**config.mk**
```make
export PLATFORM = ihp-sg13g2
export DESIGN_NAME = serial_comparator
export DESIGN_NICKNAME = d
export VERILOG_FILES = /design/src/rtl/serial_comparator.sv
export SDC_FILE = /design/constraint.sdc
export NUM_CORES = 1
export LEC_CHECK = 0
export ABC_AREA = 0
export BUFFER_PORTS_ARGS = -buffer_cell sg13g2_buf_1
export CAP_MARGIN = 0
export CORE_UTILIZATION = 40
export CTS_CLUSTER_DIAMETER = 120
export CTS_CLUSTER_SIZE = 8
export DETAILED_ROUTE_END_ITERATION = 10
export SETUP_SLACK_MARGIN = 0.5
export SYNTH_ARGS = -nofsm -noshare
export SYNTH_HDL_FRONTEND = slang
export SYNTH_SLANG_ARGS = --single-unit
```
**constraint.sdc**
```tcl
create_clock -name clock -period 1.05 [get_ports clock]
set_clock_uncertainty 0.15 [all_clocks]
set_input_delay 0.2625 -clock clock [delete_from_list [all_inputs] [get_ports clock]]
set_output_delay 0.2625 -clock clock [all_outputs]
set_load 0.005 [all_outputs]
```
**src/rtl/serial_comparator.sv**
```systemverilog
// serial_comparator: MSB-first bit-serial magnitude compare with early exit and start/busy/done handshake
// Ports: clock, reset_n (sync, active-low); start, a, b sampled when ready (IDLE/DONE);
//        busy high during COMPARE; done one-cycle pulse; gt/eq/lt one-hot result held until next start
module serial_comparator #(
    parameter int WIDTH  = 8,
    parameter bit SIGNED = 1'b0
) (
    input  logic             clock,
    input  logic             reset_n,
    input  logic             start,
    input  logic [WIDTH-1:0] a,
    input  logic [WIDTH-1:0] b,
    output logic             busy,
    output logic             done,
    output logic             gt,
    output logic             eq,
    output logic             lt
);
    localparam int IW = $clog2(WIDTH);
    localparam logic [IW-1:0] TOP = IW'(WIDTH - 1);
    typedef enum logic [1:0] {IDLE, COMPARE, DONE} state_t;
    state_t state, state_nx;
    logic [WIDTH-1:0] ra, rb, ra_nx, rb_nx;
    logic [IW-1:0] idx, idx_nx;
    logic [2:0] res, res_nx;
    logic diff, flip;
    always_comb begin
        state_nx = state;
        ra_nx    = ra;
        rb_nx    = rb;
        idx_nx   = idx;
        res_nx   = res;
        diff     = ra[idx] ^ rb[idx];
        // the sign bit carries inverted weight in two's complement
        flip     = SIGNED && (idx == TOP);
        if (state != COMPARE && start) begin
            ra_nx    = a;
            rb_nx    = b;
            idx_nx   = TOP;
            res_nx   = 3'b000;
            state_nx = COMPARE;
        end else if (state == COMPARE) begin
            if (diff) begin
                res_nx   = (ra[idx] ^ flip) ? 3'b100 : 3'b001;
                state_nx = DONE;
            end else if (idx == '0) begin
                res_nx   = 3'b010;
                state_nx = DONE;
            end else begin
                idx_nx = idx - 1'b1;
            end
        end else if (state == DONE) begin
            state_nx = IDLE;
        end
    end
    always_ff @(posedge clock) begin
        if (!reset_n) begin
            state <= IDLE;
            ra    <= '0;
            rb    <= '0;
            idx   <= TOP;
            res   <= 3'b000;
            busy  <= 1'b0;
            done  <= 1'b0;
        end else begin
            state <= state_nx;
            ra    <= ra_nx;
            rb    <= rb_nx;
            idx   <= idx_nx;
            res   <= res_nx;
            busy  <= (state_nx == COMPARE);
            done  <= (state_nx == DONE);
        end
    end
    assign {gt, eq, lt} = res;
endmodule

```
# Word level (Yosys, flattened, before mapping)
# Index checks and enable logic that the tools add are counted.
[totals]
ff_bits = 26
in_bits = 19
wordCells = 36
out_inout_bits = 5
[op_classes]
n_bitwise = 4
add_sub_neg = 1
eq_ne = 5
magnitude_cmp = 1
muxes = 12
n_reduce_logical = 6
[op_table]
columns = ["cell", "count"]
rows = [
  ["two-way mux 2 bit", 5],
  ["two-way mux 3 bit", 3],
  ["binary-select mux 1 bit (select 3 bit)", 2],
  ["== test 2 x 1 -> 1 bit (second input constant)", 2],
  ["== test 2 bit (second input constant)", 2],
  ["less-than comparator 3 x 4 -> 1 bit (second input constant)", 1],
  ["logical NOT 3 bit", 1],
  ["NOT 1 bit", 3],
  ["AND reduction 3 bit", 1],
  ["subtractor 3 x 1 -> 3 bit (second input constant)", 1],
  ["two-way mux 1 bit", 2],
  ["!= test 2 x 1 -> 1 bit (second input constant)", 1],
  ["AND reduction 2 bit", 1],
  ["nonzero test 2 bit", 1],
  ["OR reduction 2 bit", 1],
  ["logical AND 1 bit", 1],
  ["XOR 1 bit", 1],
]

# Logic depth before layout (Yosys ltp)
# Gate-level depths: netlist of the first run.
[depth]
depth_word = 7
ltp_mapped = 7
depth_no_buf = 5

# Worst setup path before layout of the first run
# No wires, ideal clock.
[synth_timing]
path_kind = "register to register"
startpoint = "register idx[0]"
endpoint = "register res[0]"
period_less_slack_ns = 1.138
t_required_ns = 0.772
path_buffers = 2
slack_ns = -0.088
stages_incl_launch_ff = 7
setup_time_ns = 0.128
arrival_ns = 0.860
cell_sequence = "dfrbpq_1 -> buf_16 -> buf_16 -> mux4_1 -> mux2_1 -> or3_1 -> o21ai_1"
[synth_between]
elab_chain_len = 5
elab_cells_between_ends = 10
classes_between = "6 x mux; 1 x bitwise; 3 x reduce/logical"
[synth_lines]
columns = ["item", "line", "source"]
rows = [
  ["from (decl)", "24", "logic [IW-1:0] idx, idx_nx;"],
  ["from (signal assigned)", "69", "idx <= idx_nx;"],
  ["binary-select mux 1 bit (select 3 bit), on equally long branches", "33, 44", ""],
  ["two-way mux 1 bit, on equally long branches", "33, 44", ""],
  ["XOR 1 bit", "33", "diff = ra[idx] ^ rb[idx];"],
  ["nonzero test 2 bit (no line)", "--", ""],
  ["AND reduction 2 bit (no line)", "--", ""],
  ["to (signal assigned)", "70", "res <= res_nx;"],
  ["to (decl)", "25", "logic [2:0] res, res_nx;"],
]
# Several ways; a longest one is shown, not always the timed one. The select of a mux whose other input is x is not followed.
# A chain may end at the register's enable or synchronous reset.

# Worst setup path after layout of the first run
[layout_timing]
startpoint = "register idx[0]"
endpoint = "register res[2]"
# The elaborated chain is that of the path after synthesis.

==> reports/qor_table.md, run 1 <==
| Result | Value |
|:---|:---|
| Outcome | complete, but fails checks |
| Failing checks | negative setup slack |
| Achievable clock frequency | 846 MHz |
| Maximum net fanout on the critical path | 6 |
| Clock tree buffer depth | 2 |
| Average instance area after synthesis | 20.3 µm² |
| Area fraction in and, or, nand and nor cells after synthesis | 14.9% |
| Worst reg2reg setup slack | -0.13 ns |
| Synth Register Bits | 26 |
| Starting utilization of the core area | 42.0% |
| IO Port Bufs | 23 |
| Post-CTS Hold Fix Bufs | 0 |
| Sinks on Clock Net | 26 |
| Power per unit of standard cell area | 599 mW/mm² |
| RSZ-0062 raised after global routing | true |
| Most area-hungry cell type in the Yosys netlist | sg13g2_dfrbpq_1 |
| Post-Syn Area | 0.00275 mm² |
| Total negative slack for setup checks | -0.764 ns |
| Placeable core area | 0.00655 mm² |
| Mux cell area share after synthesis | 20.8% |
| Complex-gate fraction of the synthesized area | 6.91% |
| Total GRT Usage | 5.12% |
| Fin util | 56.0% |
| Worst Tran Pin Value | 0.192 ns |
| Pin count of the biggest net entering global routing | 9 |
| Final period util | 113% |
| Slowest cell on the critical path | sg13g2_mux4_1 |
| Ports | 24 |
| Internal power | 1.81 mW |
| Worst EP required | 0.97 ns |
| Initial antenna violation count | 0 |
| Number of distinct library cell variants in the gate-level netlist after synthesis | 29 |
| Share of total power in combinational logic | 16.8% |
| Final Hold Vio Count | 0 |
| Routed wirelength normalized by instance count | 20.7 µm |
| Total overflow reported by the global router | 0 |
| Via count of the first global-routing pass | 1249 |
| Final Max Slew Viols | 0 |
| Setup violation total in the final timing report | 9 |
| Number of buffer and inverter instances along the worst setup path | 0 |
| Number of vias after detailed routing | 1269 |
| N_diodes | 0 |
| Critical path data arrival time | 1.11 ns |
| DRT Wirelength | 5030 µm |
| Clock tree from TritonCTS | built |
| Hold Worst Slack | 0.168 ns |
| Die height | 118 µm |
| Max-fanout violation count | 0 |
| Part of the total power dissipated in the clock network | 18.6% |
| Yosys Warn Count | 1 |
| Insertion delay of the later-clocked pin in the worst-skew pair | 0.20 ns |
| Biggest area contributors in the synthesized netlist | sg13g2_dfrbpq_1, sg13g2_mux2_1, sg13g2_mux4_1 |
| Family of cells with the greatest summed delay on the critical path | multiplexers |
| Crit path launch type | register |
| Post-synthesis cell count | 136 |
| Final estimated routing congestion in global placement | 0.483 |
| Number of max-cap violations | 0 |
| Most frequently used cell type in the post-synthesis netlist | sg13g2_dfrbpq_1 |
| Horizontal die dimension | 118 µm |
| DIE AREA | 0.0139 mm² |
| Total half-perimeter wirelength after legalization and detailed placement | 3810 µm |
| Footprint of the multi-input gates | 0.00133 mm² |
| Number of detailed-route iterations in the first pass | 4 |
| Cell chosen for the clock root | sg13g2_buf_4 |
| Leading post-synthesis cells by instance count | sg13g2_dfrbpq_1, sg13g2_mux2_1, sg13g2_and2_1 |
| Cell-by-cell listing of the critical path | mux4_1 -> mux2_2 -> o21ai_1 -> a22oi_1 -> nor2_1 |
| Minimum setup slack in the final design | -0.132 ns |
| TritonCTS Buffers | 5 |
| PnR Total Power | 2.20 mW |
| Crit path largest cell delay | 0.26 ns |
| Proportion of power drawn by flip-flops and latches | 64.6% |
| Tap cell count | 0 |
| Net total in the final layout | 261 |
| Kind of capture point of the worst setup path | register |
| Post-synthesis sequential area ratio | 46.2% |
| Time the worst path needs with I/O delays and setup | 1.18 ns |
| Number of H-tree levels | 2 |
| Dominant synthesized flop cell | sg13g2_dfrbpq_1 |
| # rows | 21 |
| Fraction of layout instances using a drive strength above 1 | 20.2% |
| Mean number of vias per cell | 5.22 |
| Net switching power figure | 392 µW |
| Max_slew headroom | 92.3% |
| Switching Share | 17.8% |
| Post-route DRC | 0 |
| Layout area overhead | 33.3% |
| Post-route antenna net violation count | 0 |
| Final-layout fill cell count | 363 |
| Number of placed instances with taps included | 222 |
| First DRT Iteration DRCs | 80 |
| Class of the most critical setup path | register to register |
| Final std cells w/o fill | 243 |
| Clock transition at the register clock pins on the worst setup and hold paths after CTS | 0.05 ns |
| Register area | 0.00130 mm² |
| Worst vdd rail ir drop | 4.11 mV |
| Hold WC Path Type | input port to register |
| Area share of the leading cell type in the synthesized netlist | 46.2% |
| XOR/XNOR Fraction of Synth Area | 4.22% |
| Leakage power total | 201 nW |
| Dominant combinational cell family by area after synthesis | multiplexers |
| First-pass GRT wire length | 7860 µm |
## final cells by class
cell class | instances | area share [%]
tie | 26 | 5.14
sequential | 26 | 35.3
multi-input combinational | 98 | 36.1
timing repair buffer | 84 | 20.8
inverter | 1 | 0.148
clock inverter | 2 | 0.296
clock buffer | 6 | 2.17
## sequential cells by signal (all words and copies together) (netlist names)
signal  flops
ra          8
rb          8
idx         3
res         3
state       2
done        1
busy        1
## worst paths after layout
check	from	to	depth (start not counted)
setup / recovery	idx[0]$_SDFFE_PP1P_	res[2]$_SDFFE_PP0P_	5
hold / removal	a[7]	ra[7]$_SDFFE_PN0P_	3
setup reg to reg	idx[0]$_SDFFE_PP1P_	res[2]$_SDFFE_PP0P_	5
hold reg to reg	res[0]$_SDFFE_PP0P_	res[0]$_SDFFE_PP0P_	3
## power groups by stage
stage	Combinational (mW)	Sequential (mW)	Clock [mW]
floorplan	0.236	1.43	0
finish	0.370	1.42	0.408
global placement	0.304	1.43	0
global route	0.402	1.42	0.460
detailed placement	0.315	1.43	0
CTS	0.351	1.42	0.421
## worst register-to-register path: stages (launching register included)
cell             delay (ns)
sg13g2_dfrbpq_2        0.24
sg13g2_mux4_1          0.26
sg13g2_mux2_2          0.17
sg13g2_o21ai_1         0.11
sg13g2_a22oi_1         0.09
sg13g2_nor2_1          0.05
## cells in the final DEF (no fill, tap or decap), types with 2 or more instances in the layout
cell type	n
sg13g2_buf_4	5
sg13g2_buf_1	64
sg13g2_nand2_2	2
sg13g2_buf_8	8
sg13g2_and2_1	18
sg13g2_inv_1	3
sg13g2_nor2_1	3
sg13g2_o21ai_1	10
sg13g2_nor2b_2	2
sg13g2_nand2b_1	4
sg13g2_a21oi_1	6
sg13g2_nand3_1	2
sg13g2_a22oi_1	3
sg13g2_dfrbpq_2	13
sg13g2_mux2_1	20
sg13g2_xor2_1	7
sg13g2_tiehi	26
sg13g2_nand2_1	4
sg13g2_nor3_2	2
sg13g2_dfrbpq_1	13
sg13g2_mux4_1	5
sg13g2_buf_2	13
## per-stage QoR
stage,setup slack [ns],area [µm²]
final,-0.132,3670
after global routing,-0.176,3670
after CTS,-0.102,3620
after detailed placement,-0.119,3330
after global placement,-0.0781,3330
after floorplan,-0.0464,2990
## what timing repair did
action	in CTS	in global routing
pin swaps	17	11
resized for setup	25	11
setup buffers	11	2
setup endpoints to repair	31	31
## per-layer routing
| layer | GRT usage [%] | up-vias | wire length (µm) | share of wire, % |
|---|---|---|---|---|
| Metal5 | 0 | - | 0 | 0 |
| Metal4 | 0.103 | 0 | 214 | 4.3 |
| Metal3 | 7.04 | 37 | 1870 | 37 |
| Metal2 | 14.3 | 535 | 2950 | 59 |
| Metal1 | - | 697 | - | - |
## logic make-up after synthesis
group | Yosys count
other cells | 1
xor+xnor | 8
compound gates | 20
simple gates | 44
flops | 26
mux | 26
buf+inv | 11
Power figures use the tool's default switching activity.
==> run 2, diff against run 1 <==
Clock period 1.05 ns to 1.18 ns, I/O delays scaled along.
==> reports/qor_table.md, run 2 (same netlist as run 1, synthesis figures left out) <==
| Result | Value | vs previous |
|:---|:---|:---|
| Outcome | complete, but fails checks |  |
| Failing checks | negative setup slack |  |
| Final-layout fill cell count | 368 | +1.4% |
| Total half-perimeter wirelength after legalization and detailed placement | 3720 µm | -2.3% |
| Hold WC Path Type | input port to register |  |
| Most common cell after layout, fill and taps aside | sg13g2_buf_1 |  |
| Maximum net fanout on the critical path | 4 | -2 |
| Post-route DRC | 0 | unchanged |
| IO Port Bufs | 23 | unchanged |
| Most frequent cells in the layout | sg13g2_buf_1, sg13g2_tiehi, sg13g2_mux2_1 |  |
| Die height | 118 µm | unchanged |
| RSZ-0062 raised after global routing | true |  |
| Final Max Slew Viols | 0 | unchanged |
| N_diodes | 0 | unchanged |
| Starting utilization of the core area | 42.0% | unchanged |
| Via count of the first global-routing pass | 1263 | +1.1% |
| PnR Total Power | 1.94 mW | -12% |
| Number of detailed-route iterations in the first pass | 4 | unchanged |
| Power per unit of standard cell area | 550 mW/mm² | -8.2% |
| Hold Worst Slack | 0.189 ns | +0.0201 ns |
| Total negative slack for setup checks | -0.00237 ns | +0.761 ns |
| # rows | 21 | unchanged |
| Crit path launch type | register |  |
| Number of vias after detailed routing | 1221 | -3.8% |
| Pin count of the biggest net entering global routing | 9 | unchanged |
| Clock tree from TritonCTS | built |  |
| Metal2 wire length | 3020 µm | +2.4% |
| Register area | 0.00130 mm² | +0.28% |
| Clock tree buffer depth | 2 | unchanged |
| Final Hold Vio Count | 0 | unchanged |
| DRT Wirelength | 5070 µm | +0.77% |
| Critical path data arrival time | 1.11 ns | about the same |
| Horizontal die dimension | 118 µm | unchanged |
| Tap cell count | 0 | unchanged |
| Fin util | 53.9% | -2.1 points |
| Metal4 Wirelength | 271 µm | +27% |
| Total overflow reported by the global router | 0 | unchanged |
| Placeable core area | 0.00655 mm² | unchanged |
| Startpoint of the tightest hold check path | reset_n |  |
| Total GRT Usage | 5.20% | +0.081 points |
| Achievable clock frequency | 846 MHz | about the same |
| Ports | 24 | unchanged |
| Capturing point of the worst reg2reg path | state[1]$_SDFF_PN0_ |  |
| Worst EP required | 1.10 ns | +0.13 ns |
| Sinks on Clock Net | 26 | unchanged |
| First DRT Iteration DRCs | 65 | -19% |
| Start of the worst register-to-register path | rb[5]$_SDFFE_PN0P_ |  |
| Net total in the final layout | 251 | -3.8% |
| Worst vdd rail ir drop | 4.27 mV | +4.1% |
| Routed wirelength normalized by instance count | 21.8 µm | +5.1% |
| Number of H-tree levels | 2 | unchanged |
| Setup violation total in the final timing report | 1 | -8 |
| Hold Path Cell Cnt | 3 | unchanged |
| TritonCTS Buffers | 5 | unchanged |
| Final period util | 100% | -12 points |
| Clock transition at the register clock pins on the worst setup and hold paths after CTS | 0.05 ns | about the same |
| Fraction of layout instances using a drive strength above 1 | 18.5% | -1.7 points |
| Worst Tran Pin Value | 0.198 ns | +0.00645 ns |
| Insertion delay of the later-clocked pin in the worst-skew pair | 0.19 ns | about the same |
| Number of max-cap violations | 0 | unchanged |
| Final estimated routing congestion in global placement | 0.483 | +0.19% |
| Time the worst path needs with I/O delays and setup | 1.18 ns | -0.0000933 ns |
| Kind of capture point of the worst setup path | register |  |
| Cell chosen for the clock root | sg13g2_buf_4 |  |
| Max-fanout violation count | 0 | unchanged |
| Regs by FF count | ra: 8 flops, rb: 8 flops |  |
| Worst reg2reg setup slack | -0.002 ns | +0.13 ns |
| Minimum setup slack in the final design | -0.00237 ns | +0.130 ns |
| Layout area overhead | 28.3% |  |
| Class of the most critical setup path | register to register |  |
| Footprint of the multi-input gates | 0.00131 mm² | -0.96% |
| Final std cells w/o fill | 233 | -4.1% |
| Initial antenna violation count | 0 | unchanged |
| Count of cells along the worst register-to-register path | 5 | unchanged |
| Leakage power total | 208 nW | +3.7% |
| Number of placed instances with taps included | 198 | -11% |
| Hold EP | res[2]$_SDFFE_PP0P_ |  |
| DIE AREA | 0.0139 mm² | unchanged |
| Post-route antenna net violation count | 0 | unchanged |
| First-pass GRT wire length | 7910 µm | +0.55% |
| Max_slew headroom | 92.1% | -0.26 points |
| Post-CTS Hold Fix Bufs | 0 | unchanged |
| Routed length on Metal3 | 1780 µm | -4.8% |
| Mean number of vias per cell | 5.24 | +0.35% |
run 2: worst max path at each step:
stage                        startpoint                   to  cells after the start
global route         rb[5]$_SDFFE_PN0P_  state[1]$_SDFF_PN0_                      5
floorplan           idx[0]$_SDFFE_PP1P_  res[0]$_SDFFE_PP0P_                      6
finish               rb[5]$_SDFFE_PN0P_  state[1]$_SDFF_PN0_                      5
detailed placement                start   rb[4]$_SDFFE_PN0P_                      5
CTS                 idx[0]$_SDFFE_PP1P_  res[2]$_SDFFE_PP0P_                      5
global placement                  start   ra[0]$_SDFFE_PN0P_                      5
run 2: metrics by stage:
| stage | setup slack [ns] | instance area (µm²) |
|---|---|---|
| after floorplan | 0.0836 | 2990 |
| after global placement | -0.0172 | 3120 |
| after detailed placement | -0.0702 | 3120 |
| after CTS | 0.0442 | 3440 |
| after global routing | -0.0858 | 3530 |
| final | -0.00237 | 3530 |
run 2: critical path: stages, from the launching register on:
cell             delay (ns)
sg13g2_dfrbpq_2        0.21
sg13g2_xor2_1          0.16
sg13g2_mux4_1          0.21
sg13g2_nand3_1         0.09
sg13g2_o21ai_1         0.10
sg13g2_a21o_1          0.15
run 2: per-layer routing:
layer / share of wire [%] / up-vias / global-route usage (%)
Metal4: 5.3 / 0 / 0.478
Metal5: 0 / - / 0
Metal3: 35 / 31 / 6.43
Metal1: - / 671 / -
Metal2: 60 / 519 / 15.1
run 2: power breakdown:
part	internal [mW]	total (mW)	switching (mW)
registers	1.24	1.27	0.0280
clock network	0.171	0.362	0.191
logic	0.185	0.310	0.125
total	1.60	1.94	0.344
run 2: area by class of cell:
| class | instances | area share, % |
|---|---|---|
| Timing Repair Buffer | 74 | 18.0 |
| Inverter | 1 | 0.154 |
| Multi-Input combinational cell | 98 | 37.2 |
| Clock buffer | 6 | 2.26 |
| Clock inverter | 2 | 0.308 |
| Sequential cell | 26 | 36.8 |
| Tie cell | 26 | 5.34 |
run 2: repair_timing:
item	in CTS	in global routing
setup buffers	21	6
setup endpoints to repair	31	31
pin swaps	7	6
gates resized for setup	23	9
